Note: the PDK is modified. The flow below ran on ASAP7 with modified .lib files, in which the cells' delays, pin capacitances and power were randomly rescaled. The results are therefore not those of the original ASAP7. The other PDK files (.lef, .gds, wire RC) are unchanged.

--- src/rtl/inst_fetch.sv ---
// inst_fetch: program-counter sequencer with start/halt handshake and saturating retire/taken counters.
module inst_fetch #(
  parameter int PC_W   = 10,
  parameter int ICNT_W = 16,
  parameter int BCNT_W = 8
) (
  input  logic              Clk,
  input  logic              Reset,
  input  logic              Start,
  input  logic              Halt,
  input  logic              Stall,
  input  logic              BranchEn,
  input  logic              Cond,
  input  logic              JumpEn,
  input  logic [PC_W-1:0]   Target,
  output logic [PC_W-1:0]   ProgCtr,
  output logic              Running,
  output logic              Ack,
  output logic [ICNT_W-1:0] InstCount,
  output logic [BCNT_W-1:0] TakenCount
);
  typedef enum logic [1:0] {IDLE, RUN, HALTED} state_t;
  state_t state, state_nxt;
  logic [PC_W-1:0] pc_nxt;
  logic [ICNT_W-1:0] ic_nxt;
  logic [BCNT_W-1:0] tc_nxt;
  logic run, hold, retire, taken;
  assign run    = state == RUN && !Start;
  assign hold   = Halt | Stall;
  assign retire = run & (Halt | !Stall);
  assign taken  = run & !hold & (JumpEn | (BranchEn & Cond));
  always_ff @(posedge Clk or posedge Reset)
    if (Reset) begin
      state      <= IDLE;
      ProgCtr    <= '0;
      InstCount  <= '0;
      TakenCount <= '0;
    end else begin
      state      <= state_nxt;
      ProgCtr    <= pc_nxt;
      InstCount  <= ic_nxt;
      TakenCount <= tc_nxt;
    end
  always_comb begin
    state_nxt = Start ? IDLE :
                state == IDLE ? RUN :
                (state == RUN && Halt) ? HALTED : state;
    // Halt outranks everything, so a halting jump leaves the PC on the halt instruction.
    pc_nxt = Start ? '0 :
             (!run || hold) ? ProgCtr :
             JumpEn ? Target :
             (BranchEn && Cond) ? ProgCtr + Target : ProgCtr + PC_W'(1);
    ic_nxt = Start ? '0 : (retire && !(&InstCount)) ? InstCount + ICNT_W'(1) : InstCount;
    tc_nxt = Start ? '0 : (taken && !(&TakenCount)) ? TakenCount + BCNT_W'(1) : TakenCount;
  end
  always_comb begin
    Running = state == RUN;
    Ack     = state == HALTED;
  end
endmodule

--- config.mk ---
export PLATFORM = asap7
export DESIGN_NAME = inst_fetch
export DESIGN_NICKNAME = d
export VERILOG_FILES = /design/src/rtl/inst_fetch.sv
export SDC_FILE = /design/constraint.sdc
export NUM_CORES = 1
export LEC_CHECK = 0
export ABC_CLOCK_PERIOD_IN_PS = 610
export BC_NLDM_LIB_FILES = /design/modified/asap7sc7p5t_AO_RVT_FF_nldm_211120.lib /design/modified/asap7sc7p5t_INVBUF_RVT_FF_nldm_220122.lib /design/modified/asap7sc7p5t_OA_RVT_FF_nldm_211120.lib /design/modified/asap7sc7p5t_SIMPLE_RVT_FF_nldm_211120.lib /design/modified/asap7sc7p5t_SEQ_RVT_FF_nldm_220123.lib
export BUFFER_PORTS_ARGS = -buffer_cell BUFx2_ASAP7_75t_R
export CORE_MARGIN = 1.2
export CORE_UTILIZATION = 61
export CORNER = BC
export DETAILED_ROUTE_END_ITERATION = 16
export GPL_TIMING_DRIVEN = 0
export PLACE_DENSITY = 0.87
export SETUP_SLACK_MARGIN = 2.0
export SYNTH_ARGS = -nofsm -noshare
export SYNTH_HDL_FRONTEND = slang
export SYNTH_SLANG_ARGS = --single-unit
--- constraint.sdc ---
# times in ps, capacitances in fF
create_clock -name Clk -period 610 [get_ports Clk]
set_input_delay 91.5 -clock Clk [delete_from_list [all_inputs] [get_ports Clk]]
set_output_delay 91.5 -clock Clk [all_outputs]
set_load 1 [all_outputs]
--- asap7_excerpts/config.mk ---
# Excerpt of asap7/config.mk
# The design's config.mk overrides what is set with ?=.
export DONT_USE_CELLS          = *x1p*_ASAP7* *xp*_ASAP7*
export DONT_USE_CELLS          += SDF* ICG*
export PLACE_DENSITY ?= 0.60
export MIN_ROUTING_LAYER       ?= M2
export MIN_CLK_ROUTING_LAYER   ?= M4
export MAX_ROUTING_LAYER       ?= M7
--- asap7_excerpts/tech.lef ---
# Excerpt of asap7/lef/asap7_tech_1x_201209.lef
LAYER M1
  TYPE ROUTING ;
  DIRECTION VERTICAL ;
  PITCH 0.036 ;
  WIDTH 0.018 ;
END M1
LAYER M2
  TYPE ROUTING ;
  DIRECTION HORIZONTAL ;
  WIDTH 0.018 ;
  PITCH 0.045 0.036 ;
END M2
LAYER M3
  TYPE ROUTING ;
  DIRECTION VERTICAL ;
  PITCH 0.036 ;
  WIDTH 0.018 ;
END M3
LAYER M4
  TYPE ROUTING ;
  DIRECTION HORIZONTAL ;
  PITCH 0.048 ;
  WIDTH 0.024 ;
END M4
LAYER M5
  TYPE ROUTING ;
  DIRECTION VERTICAL ;
  PITCH 0.048 ;
  WIDTH 0.024 ;
END M5
LAYER M6
  TYPE ROUTING ;
  DIRECTION HORIZONTAL ;
  PITCH 0.064 ;
  WIDTH 0.032 ;
END M6
LAYER M7
  TYPE ROUTING ;
  DIRECTION VERTICAL ;
  PITCH 0.064 ;
  WIDTH 0.032 ;
  TYPE ROUTING ;
  DIRECTION VERTICAL ;
END M7
# Excerpt of asap7/lef/asap7sc7p5t_28_R_1x_220121a.lef
SITE asap7sc7p5t
  CLASS CORE ;
  SIZE 0.054 BY 0.270 ;
END asap7sc7p5t
--- asap7_excerpts/setRC.tcl ---
# Excerpt of asap7/setRC.tcl
# kohm/um and fF/um, for estimates until the routed wires are extracted.
set_layer_rc -layer M2 -resistance 4.62311E-02 -capacitance 1.84542E-01
set_layer_rc -layer M3 -resistance 3.63251E-02 -capacitance 1.53955E-01
set_layer_rc -layer M4 -resistance 2.03083E-02 -capacitance 1.89434E-01
set_layer_rc -layer M5 -resistance 1.93005E-02 -capacitance 1.71593E-01
set_layer_rc -layer M6 -resistance 1.18619E-02 -capacitance 1.76146E-01
set_layer_rc -layer M7 -resistance 1.25311E-02 -capacitance 1.47030E-01
set_wire_rc -signal -resistance 3.23151E-02 -capacitance 1.73323E-01
set_wire_rc -clock -resistance 5.13971E-02 -capacitance 1.44549E-01
--- asap7_excerpts/modified/cells.lib ---
/* modified .lib: these are not the original PDK's values */
/* An excerpt, not the whole library; the values are the modified ones that the flow read. It holds,
   for a selection of cell families, the type with the most instances after synthesis (run 1). It
   also covers part of the worst setup path after synthesis (run 1). Some of that path's arcs have
   their delay table, with only the index points near the path's slews and loads. Of an arc's
   conditions, only those that set its delay on the path are kept. The other tables are samples, cut
   to their first index points. All files have the units and conditions of the first. Other cells,
   attributes and tables are omitted. */
/* /design/modified/asap7sc7p5t_AO_RVT_FF_nldm_211120.lib (modified) */
library (asap7sc7p5t_AO_RVT_FF_nldm_211120) {
  delay_model : table_lookup;
  capacitive_load_unit (1,ff);
  leakage_power_unit : "1pW";
  time_unit : "1ps";
  voltage_unit : "1V";
  nom_voltage : 0.77;
  lu_table_template (delay_template_7x7_x1) {
    variable_1 : input_net_transition;
    variable_2 : total_output_net_capacitance;
  }
  cell (AO21x1_ASAP7_75t_R) {
    area : 0.08748;
    leakage_power () {
      value : 45.1083;
    }
    pin (Y) {
      direction : output;
      function : "(A1 * A2) + (B)";
    }
    pin (A1) {
      direction : input;
      capacitance : 0.657208;
    }
    pin (A2) {
      direction : input;
      capacitance : 0.672223;
    }
    pin (B) {
      direction : input;
      capacitance : 0.672531;
    }
  }
  cell (AO31x2_ASAP7_75t_R) {
    area : 0.23328;
    pin (Y) {
      direction : output;
      function : "(A1 * A2 * A3) + (B)";
      timing () {
        related_pin : "A3";
        timing_sense : positive_unate;
        timing_type : combinational;
        cell_rise (delay_template_7x7_x1) {
          index_1 ("5, 10, 20");
          index_2 ("1.44, 2.88");
          values ( \
            "11.6022, 13.4674", \
            "12.1275, 13.9886", \
            "13.004, 14.8734" \
          );
        }
      }
    }
    pin (A1) {
      direction : input;
      capacitance : 1.31081;
    }
    pin (A2) {
      direction : input;
      capacitance : 1.22713;
    }
    pin (A3) {
      direction : input;
      capacitance : 1.21646;
    }
    pin (B) {
      direction : input;
      capacitance : 1.05573;
    }
  }
}
/* /design/modified/asap7sc7p5t_INVBUF_RVT_FF_nldm_220122.lib (modified) */
library (asap7sc7p5t_INVBUF_RVT_FF_nldm_211120) {
  lu_table_template (delay_template_7x7_x1) {
    variable_1 : input_net_transition;
    variable_2 : total_output_net_capacitance;
  }
  cell (BUFx2_ASAP7_75t_R) {
    area : 0.0729;
    leakage_power () {
      value : 39.1404;
    }
    pin (Y) {
      direction : output;
      function : "A";
    }
    pin (A) {
      direction : input;
      capacitance : 0.502027;
    }
  }
  cell (BUFx3_ASAP7_75t_R) {
    area : 0.08748;
    pin (Y) {
      direction : output;
      function : "A";
      timing () {
        related_pin : "A";
        timing_sense : positive_unate;
        timing_type : combinational;
        cell_rise (delay_template_7x7_x1) {
          index_1 ("5, 10, 20");
          index_2 ("2.88, 5.76, 11.52, 23.04");
          values ( \
            "10.4839, 12.7731, 16.9717, 25.095", \
            "11.6743, 13.9549, 18.1475, 26.2718", \
            "13.8211, 16.1116, 20.2702, 28.3973" \
          );
        }
      }
    }
    pin (A) {
      direction : input;
      capacitance : 0.603356;
    }
  }
  cell (INVx1_ASAP7_75t_R) {
    area : 0.04374;
    leakage_power () {
      value : 24.7883;
    }
    pin (Y) {
      direction : output;
      function : "!A";
      timing () {
        related_pin : "A";
        timing_sense : negative_unate;
        timing_type : combinational;
        cell_rise (delay_template_7x7_x1) {
          index_1 ("5, 10, 20");
          index_2 ("0.72, 1.44, 2.88");
          values ( \
            "3.75808, 5.18704, 7.98518", \
            "4.82754, 6.40386, 9.18939", \
            "6.34103, 8.43486, 11.7342" \
          );
        }
      }
    }
    pin (A) {
      direction : input;
      capacitance : 0.622182;
    }
  }
}
/* /design/modified/asap7sc7p5t_OA_RVT_FF_nldm_211120.lib (modified) */
library (asap7sc7p5t_OA_RVT_FF_nldm_211120) {
  lu_table_template (delay_template_7x7_x1) {
    variable_1 : input_net_transition;
    variable_2 : total_output_net_capacitance;
  }
  cell (OA31x2_ASAP7_75t_R) {
    area : 0.2187;
    pin (Y) {
      direction : output;
      function : "(A1 * B1) + (A2 * B1) + (A3 * B1)";
      timing () {
        related_pin : "A2";
        timing_sense : positive_unate;
        timing_type : combinational;
        cell_rise (delay_template_7x7_x1) {
          index_1 ("5, 10, 20");
          index_2 ("1.44, 2.88");
          values ( \
            "14.221, 16.2142", \
            "15.1528, 17.1551", \
            "17.3133, 19.2903" \
          );
        }
      }
    }
    pin (A1) {
      direction : input;
      capacitance : 0.918247;
    }
    pin (A2) {
      direction : input;
      capacitance : 0.922296;
    }
    pin (A3) {
      direction : input;
      capacitance : 1.08917;
    }
    pin (B1) {
      direction : input;
      capacitance : 0.522794;
    }
  }
  cell (OAI21x1_ASAP7_75t_R) {
    area : 0.11664;
    leakage_power () {
      value : 44.8716;
    }
    pin (Y) {
      direction : output;
      function : "(!A1 * !A2) + (!B)";
    }
    pin (A1) {
      direction : input;
      capacitance : 1.16486;
    }
    pin (A2) {
      direction : input;
      capacitance : 1.01418;
    }
    pin (B) {
      direction : input;
      capacitance : 1.29616;
    }
  }
}
/* /design/modified/asap7sc7p5t_SIMPLE_RVT_FF_nldm_211120.lib (modified) */
library (asap7sc7p5t_SIMPLE_RVT_FF_nldm_250407) {
  lu_table_template (delay_template_7x7) {
    variable_1 : input_net_transition;
    variable_2 : total_output_net_capacitance;
  }
  power_lut_template (power_template_7x7) {
    variable_1 : input_transition_time;
    variable_2 : total_output_net_capacitance;
  }
  cell (AND2x2_ASAP7_75t_R) {
    area : 0.08748;
    pin (Y) {
      direction : output;
      function : "(A * B)";
      timing () {
        related_pin : "A";
        timing_sense : positive_unate;
        timing_type : combinational;
        cell_rise (delay_template_7x7) {
          index_1 ("5, 10");
          index_2 ("1.44, 2.88, 5.76");
          values ( \
            "13.7802, 16.1398, 20.2101", \
            "14.7, 17.0573, 21.1223" \
          );
        }
      }
    }
    pin (A) {
      direction : input;
      capacitance : 0.469387;
    }
    pin (B) {
      direction : input;
      capacitance : 0.478919;
    }
  }
  cell (AND3x1_ASAP7_75t_R) {
    area : 0.08748;
    cell_leakage_power : 32.886;
    leakage_power () {
      value : 32.886;
    }
    pin (Y) {
      direction : output;
      function : "(A * B * C)";
      internal_power () {
        related_pin : "C";
        rise_power (power_template_7x7) {
          index_1 ("5, 10, 20");
          index_2 ("0.72, 1.44, 2.88");
          values ( \
            "0.43455, 0.446351, 0.460591", \
            "0.421736, 0.43341, 0.447695", \
            "0.409848, 0.417485, 0.43021" \
          );
        }
      }
    }
    pin (A) {
      direction : input;
      capacitance : 0.542257;
    }
    pin (B) {
      direction : input;
      capacitance : 0.508331;
    }
    pin (C) {
      direction : input;
      capacitance : 0.535696;
    }
  }
  cell (FAx1_ASAP7_75t_R) {
    area : 0.20412;
    cell_leakage_power : 72.715;
    leakage_power () {
      value : 72.715;
    }
    pin (CON) {
      direction : output;
      function : "(!A * !B) + (!A * !CI) + (!B * !CI)";
      timing () {
        related_pin : "B";
        timing_sense : negative_unate;
        timing_type : combinational;
        when : "(!A * CI)";
        cell_rise (delay_template_7x7) {
          index_1 ("10, 20");
          index_2 ("1.44, 2.88");
          values ( \
            "16.3679, 22.472", \
            "18.7569, 24.9049" \
          );
        }
      }
    }
    pin (SN) {
      direction : output;
      function : "(A * B * !CI) + (A * !B * CI) + (!A * B * CI) + (!A * !B * !CI)";
    }
    pin (A) {
      direction : input;
      capacitance : 2.32934;
    }
    pin (B) {
      direction : input;
      capacitance : 2.55586;
    }
    pin (CI) {
      direction : input;
      capacitance : 1.88247;
    }
  }
  cell (NAND2x1_ASAP7_75t_R) {
    area : 0.08748;
    cell_leakage_power : 64.2601;
    leakage_power () {
      value : 64.2601;
    }
    pin (Y) {
      direction : output;
      function : "(!A) + (!B)";
      timing () {
        related_pin : "B";
        timing_sense : negative_unate;
        timing_type : combinational;
        cell_fall (delay_template_7x7) {
          index_1 ("10, 20");
          index_2 ("0.72, 1.44, 2.88, 5.76");
          values ( \
            "6.09031, 7.88591, 10.8451, 16.5766", \
            "7.37594, 9.7595, 13.5473, 19.5758" \
          );
        }
      }
    }
    pin (A) {
      direction : input;
      capacitance : 0.873974;
    }
    pin (B) {
      direction : input;
      capacitance : 0.875246;
    }
  }
  cell (NOR2x1_ASAP7_75t_R) {
    area : 0.08748;
    cell_leakage_power : 32.5698;
    leakage_power () {
      value : 32.5698;
    }
    pin (Y) {
      direction : output;
      function : "(!A * !B)";
      timing () {
        related_pin : "A";
        timing_sense : negative_unate;
        timing_type : combinational;
        cell_rise (delay_template_7x7) {
          index_1 ("5, 10");
          index_2 ("0.72, 1.44");
          values ( \
            "4.25595, 5.44087", \
            "5.02041, 6.24315" \
          );
        }
      }
    }
    pin (A) {
      direction : input;
      capacitance : 0.947813;
    }
    pin (B) {
      direction : input;
      capacitance : 0.960645;
    }
  }
  cell (OR3x1_ASAP7_75t_R) {
    area : 0.08748;
    cell_leakage_power : 40.0437;
    leakage_power () {
      value : 40.0437;
    }
    pin (Y) {
      direction : output;
      function : "(A) + (B) + (C)";
      timing () {
        related_pin : "B";
        timing_sense : positive_unate;
        timing_type : combinational;
        cell_rise (delay_template_7x7) {
          index_1 ("5, 10, 20, 40");
          index_2 ("0.72, 1.44");
          values ( \
            "7.01155, 8.40562", \
            "7.99672, 9.39226", \
            "9.43809, 10.86", \
            "11.2864, 12.7042" \
          );
        }
      }
    }
    pin (A) {
      direction : input;
      capacitance : 0.719065;
    }
    pin (B) {
      direction : input;
      capacitance : 0.674506;
    }
    pin (C) {
      direction : input;
      capacitance : 0.710895;
    }
  }
  cell (TIEHIx1_ASAP7_75t_R) {
    area : 0.04374;
    cell_leakage_power : 0.423775;
    leakage_power () {
      value : 0.423775;
    }
    pin (H) {
      direction : output;
      function : "1";
    }
  }
  cell (XNOR2x2_ASAP7_75t_R) {
    area : 0.16038;
    cell_leakage_power : 67.9206;
    leakage_power () {
      value : 67.9206;
    }
    pin (Y) {
      direction : output;
      function : "(A * B) + (!A * !B)";
      timing () {
        related_pin : "A";
        timing_sense : non_unate;
        timing_type : combinational;
        cell_rise (delay_template_7x7) {
          index_1 ("5, 10, 20");
          index_2 ("1.44, 2.88, 5.76");
          values ( \
            "11.4044, 12.6515, 14.8904", \
            "12.0399, 13.2899, 15.5266", \
            "13.1521, 14.4005, 16.643" \
          );
        }
      }
      internal_power () {
        related_pin : "B";
        rise_power (power_template_7x7) {
          index_1 ("5, 10, 20");
          index_2 ("1.44, 2.88, 5.76");
          values ( \
            "1.48626, 1.50972, 1.52962", \
            "1.47206, 1.49411, 1.51524", \
            "1.46346, 1.48595, 1.50727" \
          );
        }
      }
    }
    pin (A) {
      direction : input;
      capacitance : 0.984838;
    }
    pin (B) {
      direction : input;
      capacitance : 0.923049;
    }
  }
}
/* /design/modified/asap7sc7p5t_SEQ_RVT_FF_nldm_220123.lib (modified) */
library (asap7sc7p5t_SEQ_RVT_FF_nldm_220123) {
  lu_table_template (delay_template_7x7) {
    variable_1 : input_net_transition;
    variable_2 : total_output_net_capacitance;
  }
  power_lut_template (passive_power_template_7x1) {
    variable_1 : input_transition_time;
  }
  cell (DFFASRHQNx1_ASAP7_75t_R) {
    area : 0.37908;
    leakage_power () {
      value : 118.216;
    }
    pin (QN) {
      direction : output;
      function : "IQN";
      timing () {
        related_pin : "CLK";
        timing_sense : non_unate;
        timing_type : rising_edge;
        cell_rise (delay_template_7x7) {
          index_1 ("5, 10, 20");
          index_2 ("0.72, 1.44, 2.88");
          values ( \
            "26.2302, 28.7378, 32.8768", \
            "27.3059, 29.8207, 33.9617", \
            "29.2284, 31.7435, 35.8842" \
          );
        }
      }
    }
    pin (CLK) {
      direction : input;
      capacitance : 0.49812;
      internal_power () {
        when : "(!D * !RESETN * !SETN * !QN)";
        rise_power (passive_power_template_7x1) {
          index_1 ("5, 10, 20");
          values ( \
            "0.38802, 0.382406, 0.376968" \
          );
        }
      }
    }
    pin (D) {
      direction : input;
      capacitance : 0.617195;
    }
    pin (RESETN) {
      direction : input;
      capacitance : 0.79488;
    }
    pin (SETN) {
      direction : input;
      capacitance : 1.15282;
    }
    ff (IQN,IQNN) {
      clear : "!SETN";
      clocked_on : "CLK";
      next_state : "!D";
      preset : "!RESETN";
    }
  }
}
The following results are with the modified .lib, not the original.
# Yosys cells after proc, flatten, opt, wreduce, memory -nomap -nowiden
# Cells that the tools add are included.
# word_totals
ff_bits,36
output_inout_bits,36
# classes
n_addsub,4
n_eq_ne,3
mux,11
n_bitwise,7
reduce_logical,18
# op_table
op,count
10-bit two-way mux,4
16-bit two-way mux,2
"16-bit by 1-bit adder with 16-bit output, second input constant",1
8-bit two-way mux,2
16-bit AND reduction,1
"10-bit by 1-bit adder with 10-bit output, second input constant",1
10-bit adder,1
"8-bit by 1-bit adder with 8-bit output, second input constant",1
8-bit AND reduction,1
1-bit logical NOT,6
2-bit two-way mux,3
1-bit logical AND,5
1-bit bitwise AND,4
2-bit nonzero test,2
1-bit bitwise OR,3
3-bit nonzero test,1
"2-bit by 1-bit equality test with 1-bit output, second input constant",1
"2-bit equality test, second input constant",1
2-bit logical NOT,1
"2-bit inequality test, second input constant",1
1-bit logical OR,1

# Logic depth before layout (Yosys ltp)
# Gate-level depths: netlist (run 1).
# depth
word_depth,7
mapped_depth,11

# Worst setup path before layout (run 1)
# OpenSTA, ideal clock, no wires.
# synth_path
path_kind,input port to flip-flop
from,input port BranchEn
to,register ProgCtr[8]
arrival_ps,253.8
setup_slack_ps,345.9
path_stages,11
n_path_buf,2
path_cell_list,AND2x2 -> BUFx3 -> BUFx2 -> NAND2x1 -> FAx1 -> AND3x1 -> OA31x2 -> AO221x1 -> AO32x1 -> OR3x1 -> AO31x2
# synth_between
elab_chain_cells,5
# synth_lines
element,line_no,text
start: declaration,12,"input logic BranchEn,"
1-bit logical AND,52,(BranchEn && Cond) ? ProgCtr + Target : ProgCtr + PC_W'(1);
10-bit two-way mux,52,
10-bit two-way mux,51,JumpEn ? Target :
10-bit two-way mux,50,(!run || hold) ? ProgCtr :
10-bit two-way mux,49,pc_nxt = Start ? '0 :
end signal: assignment,40,ProgCtr <= pc_nxt;
end: declaration,16,"output logic [PC_W-1:0] ProgCtr,"
# Every way passes these cells. The select of a mux whose other input is x is not followed.
# A chain may end at the register's enable or synchronous reset.

# Final worst setup path (run 1)
# layout_path
from,input port Cond
to,register ProgCtr[8]
# layout_between
elab_chain_cells,5
# layout_lines
element,line_no,text
start: declaration,13,"input logic Cond,"
1-bit logical AND,52,
10-bit two-way mux,52,
10-bit two-way mux,51,
10-bit two-way mux,50,
10-bit two-way mux,49,
# Every way passes these cells. The select of a mux whose other input is x is not followed.

# Cells and area after synthesis (run 1), for the excerpt's cell types
# synth_cell_usage
cell_type,count,area_um2
INVx1,46,2.012
DFFASRHQNx1,36,13.647
AND3x1,26,2.274
XNOR2x2,18,2.887
AND2x2,18,1.575
OR3x1,16,1.400
NAND2x1,15,1.312
AO21x1,14,1.225
OAI21x1,12,1.400
NOR2x1,7,0.612
BUFx2,7,0.510
BUFx3,2,0.175
AO31x2,1,0.233
OA31x2,1,0.219
FAx1,1,0.204
TIEHIx1,1,0.044
other types (21),80,9.710
total,301,39.439

# Worst setup path after synthesis (run 1), arc by arc
# OpenSTA, ideal clock, no wires.
# synth_launch
path_kind,input port to flip-flop
input_arrival_ps,91.5
# synth_path_arcs
cell_type,pins,edge_in_out,in_slew_ps,fanout,load_fF,arc_delay_ps,t_out_ps
AND2x2,A to Y,rise to rise,0.0,2,1.19,12.4,103.9
BUFx3,A to Y,rise to rise,7.2,10,6.30,13.7,117.6
BUFx2,A to Y,rise to rise,12.4,10,7.24,18.5,136.1
NAND2x1,B to Y,rise to fall,19.2,1,2.56,12.5,148.6
FAx1,B to CON,fall to rise,16.6,3,2.07,20.6,169.3
AND3x1,B to Y,rise to rise,32.1,1,0.91,20.6,189.8
OA31x2,A2 to Y,rise to rise,10.0,4,2.53,16.7,206.5
AO221x1,B2 to Y,rise to rise,9.5,1,0.51,12.3,218.8
AO32x1,B1 to Y,rise to rise,6.3,2,1.67,15.1,234.0
OR3x1,B to Y,rise to rise,11.2,1,1.22,9.1,243.1
AO31x2,A3 to Y,rise to rise,6.5,1,0.62,10.7,253.8
# synth_path_end
arrival_ps,253.8
required_time_ps,599.7
setup_slack_ps,345.9

The following results are with the modified .lib, not the original.
==> metrics.csv, run 1 <==
metric;value;unit
clock_sink_count;36;
synth_cells;301;
comb_power_share;28.0;%
crit_path_cell_trace;BUFx2, AND2x2, BUFx3, BUFx2, NAND2x1, FAx1, AND3x1, OA31x2, AO21x1, OA211x2, OR3x1, AO31x2;
synth.largest_area_cell;DFFASRHQNx1;
clk_latency;30;ps
cts_tree;done;
holdBufCountCts;0;
drc;0;
final_common_cell;BUFx2;
synth_xor_xnor_area_share;8.54;%
drt-initial-drc-count;89;
rows;29;
worstSetupEndpointType;flop;
dp_cells;443;
switching_share;35.4;%
drive_gt1_share;36.1;%
synthArstFlopShare;100;%
synth.distinct_cells;37;
fin_cells;451;
maxCapViolations;0;
ys_ff_latch;36;
crit_type;in -> reg;
nNetsFinal;411;
vdd_drop_max;1.17;mV
synth_ff_type;DFFASRHQNx1;
grt_max_degree;37;
grt_pass1_wl;1.33;mm
critical_path_arrival;279;ps
grt_usage;9.17;%
regArea;13.6;sq um
setup_viol;0;
pwr-share-clk;31.1;%
path_buf_inv;3;
post-cts-setup-buffers;0;
grt-busiest-layer;M2;
dp_hpwl;622;um
layout_common_cells;BUFx2 (62), INVx1 (46), DFFASRHQNx1 (36), TIEHIx1 (36), AND3x1 (26);
wl;802;um
area_growth_syn_to_layout;18.7;%
grtUsagem3;18.8;%
post_drt_wl_per_cell;1.78;um
place_congestion;0.573;
yosys_warnings;1;
finalHoldViolations;0;
cts_resized;0;
critical-path-top-delay-family;compound AO/OA/AOI/OAI gates;
cts.clk_slew.worst_paths;22;ps
via_count;3121;
port_buffers;49;
htreeDepth;2;
skew;3.69;ps
initial_core_util;63.0;%
status;complete, no violations;
p_seq_share;40.8;%
cts_buffer_depth;2;
drv_slew;0;
min_period;259;ps
syn_area;39.4;sq um
multiInputGateArea;22.5;sq um
power;0.000152;W
finalCritPeriodShare;42.5;%
tns;0;ps
required;630;ps
die_w;10.4;um
rsz0062_at_grt;no;
core_area;62.6;sq um
num-fill-cells;327;
crit_top_cell;BUFx2;
worst_slew_pin_slew;168;ps
cts-root-buf;BUFx2;
internal_power;0.0000984;W
power.leakage;13.6;nW
design.portCount;54;
dieArea;109;sq um
p_per_area;3250;mW/mm^2
n_antenna_cell;0;
use_m2;20.8;%
cts_made_buffers;5;
grt_pass1_vias;2935;
synth_top_area_share;34.6;%
start_kind;input port;
slowest_delay;23;ps
dr.pass1.iters;4;
syn_avg_cell_area;0.131;sq um
grtUsagem4;2.08;%
synth_comb_area_leader;simple AND/OR/NAND/NOR gates;
synthAdderAreaFrac;0.518;%
relSlewSlack;47.5;%
die_height;10.4;um
synth-simple-area-share;27.7;%
synth.yosys.seq_area_share;34.6;%
synth.area.top_cells;DFFASRHQNx1 (35%), XNOR2x2 (7.3%), AND3x1 (5.8%);
vias_per_cell;6.92;
crit_fanout;10;
finish.utilization;74.8;%
crit_slowest_cell;FAx1;
synth_compound_area_share;20.2;%
postRouteAntennaNets;0;
holdCritPathClass;reg -> reg;
grt-ovfl-total;0;
fmax;3860;MHz
p_switching;0.0000539;W
## power by group through the flow
stage               registers, W  clock network, W  logic (W)
global placement       0.0000640                 0  0.0000420
detailed placement     0.0000641                 0  0.0000423
finish                 0.0000622         0.0000474  0.0000427
CTS                    0.0000622         0.0000479  0.0000424
global route           0.0000623         0.0000505  0.0000446
floorplan              0.0000639                 0  0.0000340
## synth_stat cells, types with 4 or more instances
| master | count |
|---|---|
| OAI21x1 | 12 |
| AO22x1 | 6 |
| OR2x2 | 11 |
| AND3x1 | 26 |
| AOI21x1 | 4 |
| OR3x1 | 16 |
| BUFx2 | 7 |
| OR4x1 | 6 |
| NAND2x1 | 15 |
| NOR3x1 | 5 |
| AO32x1 | 7 |
| AND2x2 | 18 |
| XNOR2x2 | 18 |
| OA211x2 | 10 |
| AO21x1 | 14 |
| DFFASRHQNx1 | 36 |
| OA21x2 | 6 |
| INVx1 | 46 |
| NOR2x1 | 7 |
## path summary, 6_finish.rpt
path                            start      endpoint  slack [ps]  cells after the start
setup / recovery                 Cond    ProgCtr[8]         351                     12
hold / removal             ProgCtr[6]    ProgCtr[6]          29                      1
setup reg to reg           ProgCtr[0]    ProgCtr[8]         437                      8
hold reg to reg            ProgCtr[6]    ProgCtr[6]          29                      1
max in group asynchronous       Reset    ProgCtr[7]         478                      2
min in group asynchronous       Reset  InstCount[4]         103                      2
## through the flow
stage	setup slack, ps	area (sq um)	hold WS [ps]
floorplan	346	41.0	27.9
global placement	324	46.2	29.0
detailed placement	322	46.2	29.3
CTS	353	46.8	29.4
global route	346	46.8	30.6
finish	351	46.8	29.3
## registers in the layout, indices dropped and copies added (netlist names)
name,cells
InstCount,16
TakenCount,8
state,2
ProgCtr,10
## cells by family (layout without fill, tap and decap cells)
group | count (synthesis) | count (layout)
simple gates | 114 | 114
flops | 36 | 36
buf+inv | 60 | 117
other cells | 1 | 36
compound gates | 68 | 68
fa+ha+maj | 1 | 1
xor+xnor | 21 | 21
## worst reg2reg max path: stages, from the launching register on
cell         delay (ps)
DFFASRHQNx1          38
AO21x1               17
FAx1                 20
AND3x1               22
OA31x2               18
AO21x1               14
OA211x2              17
OR3x1                 9
AO31x2               11
## cell type report
class                           count  area share, %
Clock buffer                        6          0.934
Tap cell                           58           3.61
Inverter                           47           4.42
Sequential cell                    36           29.1
Clock inverter                      2          0.311
Timing Repair Buffer               49           7.63
Multi-Input combinational cell    204           48.0
Buffer                             13           2.58
Tie cell                           36           3.36
## per-layer routing
metal | up-vias | wire (um)
M1 | 1176 | -
M4 | 38 | 97
M5 | 2 | 33
M7 | - | 0
M2 | 1658 | 274
M6 | 0 | 0
M3 | 247 | 396
Note: power is estimated with default switching activity, not from simulation.
==> inputs of run 2 (changes only) <==
--- a/config.mk
+++ b/config.mk
@@ -5,15 +5,15 @@
 export SDC_FILE = /design/constraint.sdc
 export NUM_CORES = 1
 export LEC_CHECK = 0
-export ABC_CLOCK_PERIOD_IN_PS = 610
+export ABC_CLOCK_PERIOD_IN_PS = 270
 export BC_NLDM_LIB_FILES = /design/modified/asap7sc7p5t_AO_RVT_FF_nldm_211120.lib /design/modified/asap7sc7p5t_INVBUF_RVT_FF_nldm_220122.lib /design/modified/asap7sc7p5t_OA_RVT_FF_nldm_211120.lib /design/modified/asap7sc7p5t_SIMPLE_RVT_FF_nldm_211120.lib /design/modified/asap7sc7p5t_SEQ_RVT_FF_nldm_220123.lib
 export BUFFER_PORTS_ARGS = -buffer_cell BUFx2_ASAP7_75t_R
 export CORE_MARGIN = 1.2
-export CORE_UTILIZATION = 61
+export CORE_UTILIZATION = 57
 export CORNER = BC
 export DETAILED_ROUTE_END_ITERATION = 16
 export GPL_TIMING_DRIVEN = 0
-export PLACE_DENSITY = 0.87
+export PLACE_DENSITY = 0.82
 export SETUP_SLACK_MARGIN = 2.0
 export SYNTH_ARGS = -nofsm -noshare
 export SYNTH_HDL_FRONTEND = slang
==> constraint.sdc (replaced) <==
# times in ps, capacitances in fF
create_clock -name Clk -period 270 [get_ports Clk]
set_input_delay 40.5 -clock Clk [delete_from_list [all_inputs] [get_ports Clk]]
set_output_delay 40.5 -clock Clk [all_outputs]
set_load 1 [all_outputs]
The following results are with the modified .lib, not the original.
==> metrics.csv, run 2 (synthesis results as in run 1) <==
metric;value;unit;change
dieArea;115;sq um;+5.4%
setup_viol;0;;unchanged
die_w;10.7;um;+2.7%
grt_usage;8.52;%;-0.65 points
largestRegisters;InstCount (16), ProgCtr (10), TakenCount (8);;
route.m3.wl;367;um;-7.3%
vias_per_cell;6.79;;-1.9%
place_congestion;0.551;;-3.9%
crit_type;in -> reg;;
cts_tree;done;;
postRouteAntennaNets;0;;unchanged
finish.utilization;70.0;%;-4.8 points
wl_m4;82;um;-15%
largest_reg_flops;16;;unchanged
grt_pass1_wl;1.26;mm;-5.4%
post-cts-setup-buffers;0;;unchanged
critical_path_arrival;227;ps;-52 ps
area_growth_syn_to_layout;18.9;%;
power.leakage;13.6;nW;unchanged
grt_pass1_vias;2797;;-4.7%
n_antenna_cell;0;;unchanged
grt_max_degree;37;;unchanged
start_kind;input port;;
fmax;4810;MHz;
holdBufCountCts;0;;unchanged
drt-initial-drc-count;59;;-34%
cts.clk_slew.worst_paths;20;ps;about the same
clock_sink_count;36;;unchanged
tns;0;ps;unchanged
core_area;66.9;sq um;+6.9%
rsz0062_at_grt;no;;
drc;0;;unchanged
rows;30;;+3.4%
finalCritPeriodShare;77.0;%;
drt-m2-wl;280;um;+2.2%
power;0.000343;W;+130%
worst_slew_pin_slew;165;ps;-2.78 ps
r2r_end;ProgCtr[8];;
post-route-worst-setup-slack;62.0;ps;-289 ps
place_ws;34.5;ps;-288 ps
min_period;208;ps;
post_drt_wl_per_cell;1.70;um;-4.4%
clk_latency;30;ps;about the same
final_common_cell;BUFx2;;
dr.pass1.iters;4;;unchanged
cts_made_buffers;5;;unchanged
drive_gt1_share;36.1;%;unchanged
vdd_drop_max;2.17;mV;+85%
crit_fanout;10;;unchanged
hold_depth;2;;+1
dp_hpwl;599;um;-3.7%
finalHoldViolations;0;;unchanged
cts_buffer_depth;2;;unchanged
reg2regPathDepth;8;;unchanged
layout_common_cells;BUFx2 (62), INVx1 (46), DFFASRHQNx1 (36), TIEHIx1 (36), AND3x1 (26);;
status;complete, no violations;;
holdCritPathClass;in -> reg;;
worstSetupEndpointType;flop;;
initial_core_util;58.9;%;-4.1 points
port_buffers;49;;unchanged
r2r-start;ProgCtr[0];;
relSlewSlack;48.4;%;+0.87 points
skew;2.70;ps;-0.990 ps
design.portCount;54;;unchanged
ff2ff_setup_slack;97;ps;-341 ps
cts_resized;0;;unchanged
htreeDepth;2;;unchanged
hold_end;InstCount[3];;
required;289;ps;-341 ps
largest_register;InstCount;;
cts-root-buf;BUFx2;;
wl;770;um;-4.0%
via_count;3076;;-1.4%
worstHoldStart;Start;;
drv_slew;0;;unchanged
maxCapViolations;0;;unchanged
nNetsFinal;411;;unchanged
grt-ovfl-total;0;;unchanged
die_height;10.7;um;+2.7%
p_per_area;7330;mW/mm^2;+130%
==> run 2: cell counts in the layout (fill, tap and decap cells not counted) <==
Identical to the previous run, type by type.
==> run 2: power by group <==
group / internal [W] / switching [W] / leakage [nW] / total, W
logic: 0.0000479 / 0.0000479 / 11.2 / 0.0000959
registers: 0.000136 / 0.00000428 / 2.24 / 0.000140
clock network: 0.0000382 / 0.0000689 / 0.192 / 0.000107
==> run 2: area by class of cell <==
type	instances	area (sq um)
tap	60	1.75
clock inverter	2	0.146
inverter	47	2.07
sequential	36	13.6
fill	371	20.0
timing repair buffer	49	3.57
buffer	13	1.21
clock buffer	6	0.437
multi-input combinational	204	22.5
tie	36	1.57
==> run 2: worst max path at each step <==
stage | start | endpoint | slack, ps
after floorplan | BranchEn | ProgCtr[8] | 57
after global placement | BranchEn | ProgCtr[8] | 36
after detailed placement | BranchEn | ProgCtr[8] | 34
after CTS | BranchEn | ProgCtr[8] | 65
after global routing | BranchEn | ProgCtr[8] | 58
final | BranchEn | ProgCtr[8] | 62
==> run 2: critical path, stage by stage <==
cell     delay (ps)
BUFx2             9
AND2x2           14
BUFx3            15
BUFx2            21
NAND2x1          14
FAx1             23
AND3x1           21
OA31x2           18
AO32x1           13
AO32x1           15
OR3x1             9
AO31x2           11
==> run 2: layer usage <==
metal / track usage, % / part of all wire [%] / vias up
M7: 0 / 0 / -
M6: 0 / 0 / 0
M5: 3.28 / 4.9 / 0
M4: 2.19 / 11 / 41
M3: 16.2 / 48 / 239
M2: 20.1 / 36 / 1620
M1: - / - / 1176
==> run 2: metrics by stage <==
| stage | std cells | hold slack [ps] | cell area (sq um) |
|---|---|---|---|
| final | 453 | 15.5 | 46.9 |
| after CTS | 453 | 15.3 | 46.9 |
| after floorplan | 336 | 27.9 | 41.0 |
| after global routing | 453 | 13.6 | 46.9 |
| after detailed placement | 445 | 29.2 | 46.3 |
| after global placement | 445 | 29.0 | 46.3 |
==> inputs of run 3 (changes only) <==
--- a/config.mk
+++ b/config.mk
@@ -5,15 +5,15 @@
 export SDC_FILE = /design/constraint.sdc
 export NUM_CORES = 1
 export LEC_CHECK = 0
-export ABC_CLOCK_PERIOD_IN_PS = 270
+export ABC_CLOCK_PERIOD_IN_PS = 185
 export BC_NLDM_LIB_FILES = /design/modified/asap7sc7p5t_AO_RVT_FF_nldm_211120.lib /design/modified/asap7sc7p5t_INVBUF_RVT_FF_nldm_220122.lib /design/modified/asap7sc7p5t_OA_RVT_FF_nldm_211120.lib /design/modified/asap7sc7p5t_SIMPLE_RVT_FF_nldm_211120.lib /design/modified/asap7sc7p5t_SEQ_RVT_FF_nldm_220123.lib
 export BUFFER_PORTS_ARGS = -buffer_cell BUFx2_ASAP7_75t_R
 export CORE_MARGIN = 1.2
-export CORE_UTILIZATION = 57
+export CORE_UTILIZATION = 52
 export CORNER = BC
 export DETAILED_ROUTE_END_ITERATION = 16
 export GPL_TIMING_DRIVEN = 0
-export PLACE_DENSITY = 0.82
+export PLACE_DENSITY = 0.79
 export SETUP_SLACK_MARGIN = 2.0
 export SYNTH_ARGS = -nofsm -noshare
 export SYNTH_HDL_FRONTEND = slang
==> constraint.sdc (replaced) <==
# times in ps, capacitances in fF
create_clock -name Clk -period 185 [get_ports Clk]
set_input_delay 27.75 -clock Clk [delete_from_list [all_inputs] [get_ports Clk]]
set_output_delay 27.75 -clock Clk [all_outputs]
set_load 1 [all_outputs]
The following results are with the modified .lib, not the original.
==> metrics.csv, run 3 (synthesis results as in run 1) <==
metric;value;unit;change
clock_sink_count;36;;unchanged
clk_latency;30;ps;about the same
ff2ff_setup_slack;14;ps;-83 ps
dp_hpwl;631;um;+5.2%
grt_usage;8.14;%;-0.38 points
largest_reg_flops;16;;unchanged
skew;3.24;ps;+0.533 ps
setup_viol;0;;unchanged
cts.clk_slew.worst_paths;21;ps;about the same
cts-root-buf;BUFx2;;
crit_type;in -> reg;;
cts_buffer_depth;2;;unchanged
port_buffers;49;;unchanged
cts_made_buffers;5;;unchanged
wl;811;um;+5.3%
placed_area;46.7;sq um;+0.79%
drive_gt1_share;36.5;%;+0.32 points
grt_pass1_wl;1.32;mm;+4.9%
drt-m2-wl;296;um;+5.7%
crit_fanout;10;;unchanged
fmax;5560;MHz;
status;complete, no violations;;
grt_pass1_vias;2943;;+5.2%
required;205;ps;-84 ps
min_period;180;ps;
vias_per_cell;6.83;;+0.54%
slowest_delay;17;ps;-7 ps
nNetsFinal;413;;+0.49%
core_area;72.3;sq um;+8.1%
rsz0062_at_grt;no;;
vdd_drop_max;3.48;mV;+61%
reg2regPathDepth;9;;+1
worstSetupEndpointType;flop;;
initial_core_util;54.5;%;-4.4 points
drt-initial-drc-count;46;;-22%
via_count;3120;;+1.4%
maxCapViolations;0;;unchanged
layout_common_cells;BUFx2 (61), INVx1 (46), DFFASRHQNx1 (36), TIEHIx1 (36), AND3x1 (26);;
area_growth_syn_to_layout;20.4;%;
final_common_cell;BUFx2;;
finalCritPeriodShare;97.3;%;
rows;31;;+3.3%
htreeDepth;2;;unchanged
die_height;11.1;um;+3.6%
cp-startpoint;BranchEn;;
hold_slack;3.04;ps;-12.5 ps
drc;0;;unchanged
n_antenna_cell;0;;unchanged
crit_path_end;ProgCtr[8];;
dr.pass1.iters;4;;unchanged
crit_path_cell_trace;BUFx2, AND2x4, BUFx6f, BUFx12f, AO21x1, FAx1, BUFx3, OA21x2, OA31x2, AO32x1, AO32x1, OR3x1, AO31x2;;
finalInstanceArea;47.5;sq um;+1.3%
largestRegisters;InstCount (16), ProgCtr (10), TakenCount (8);;
holdCritPathClass;in -> reg;;
dieArea;123;sq um;+7.4%
largest_register;InstCount;;
crit_slowest_cell;OA31x2;;
power.leakage;13.9;nW;+2.1%
critical_path_arrival;200;ps;-27 ps
die_w;11.1;um;+3.6%
grt_max_degree;37;;unchanged
hold_depth;2;;unchanged
relSlewSlack;50.0;%;+1.6 points
place_congestion;0.570;;+3.4%
post_drt_wl_per_cell;1.77;um;+4.4%
postRouteAntennaNets;0;;unchanged
finalHoldViolations;0;;unchanged
worst_slew_pin_slew;160;ps;-5.10 ps
r2r-start;ProgCtr[0];;
drv_slew;0;;unchanged
cts_tree;done;;
route.m3.wl;403;um;+9.8%
r2r_end;ProgCtr[8];;
crit_top_cell;AO32x1;;
p_per_area;10900;mW/mm^2;+49%
design.portCount;54;;unchanged
grt-ovfl-total;0;;unchanged
wl_m4;74;um;-9.8%
start_kind;input port;;
==> run 3: cell count changes in the layout (fill, tap and decap cells not counted), sizes merged <==
cell / delta
BUF: +3
INV: -1
==> run 3: final cells by class <==
type	count	area (sq um)
inverter	47	2.07
buffer	13	1.46
tie	36	1.57
timing repair buffer	51	3.75
sequential	36	13.6
clock buffer	7	0.554
tap	62	1.81
clock inverter	1	0.0875
multi-input combinational	204	22.5
fill	427	24.8
==> run 3: worst max-delay path: cells and delay by family <==
family                     cells  cell delay (ps)
AOI/OAI and AO/OA              6               82
adders and majority gates      1               16
buffers and inverters          4               47
and+or+nand+nor                2               22
==> run 3: per-layer routing <==
metal / vias to the layer above / share of wire [%] / track usage (%)
M7: - / 0 / 0
M6: 0 / 0 / 0
M5: 0 / 4.6 / 2.50
M4: 43 / 9.1 / 2.35
M3: 187 / 50 / 16.9
M2: 1710 / 36 / 17.7
M1: 1180 / - / -
==> run 3: what timing repair did <==
item,CTS,global route
pin swaps,1,1
setup buffers,0,2
gates resized for setup,0,0
setup endpoints to repair,1,1
cloned,0,0
hold buffers,0,0
endpoints found under the hold margin,0,0
==> run 3: how the worst min path moves through the flow <==
stage	startpoint	endpoint
after detailed placement	InstCount[15]	InstCount[15]
final	Start	TakenCount[7]
after CTS	Start	TakenCount[7]
after global placement	InstCount[15]	InstCount[15]
after global routing	Start	InstCount[7]
after floorplan	InstCount[15]	InstCount[15]
==> run 3: report_power, final <==
group          leakage, nW  internal, W  switching, W
registers             2.24     0.000199    0.00000639
logic                 11.4    0.0000729     0.0000709
clock network        0.206    0.0000674      0.000101
==> run 3: metrics by stage <==
stage / instances / TNS, ps / total power [W] / setup WS (ps) / util, %
2_1_floorplan: 336 / -5.66 / 0.000326 / -5.66 / -
3_3_place_gp: 447 / -58.5 / 0.000353 / -26.9 / 64.5
3_5_place_dp: 447 / -64.8 / 0.000354 / -29.1 / 64.5
4_1_cts: 455 / 0 / 0.000519 / 3.03 / 65.4
5_1_grt: 457 / 0 / 0.000532 / 2.34 / 65.6
6_report: 457 / 0 / 0.000517 / 5.01 / 65.6
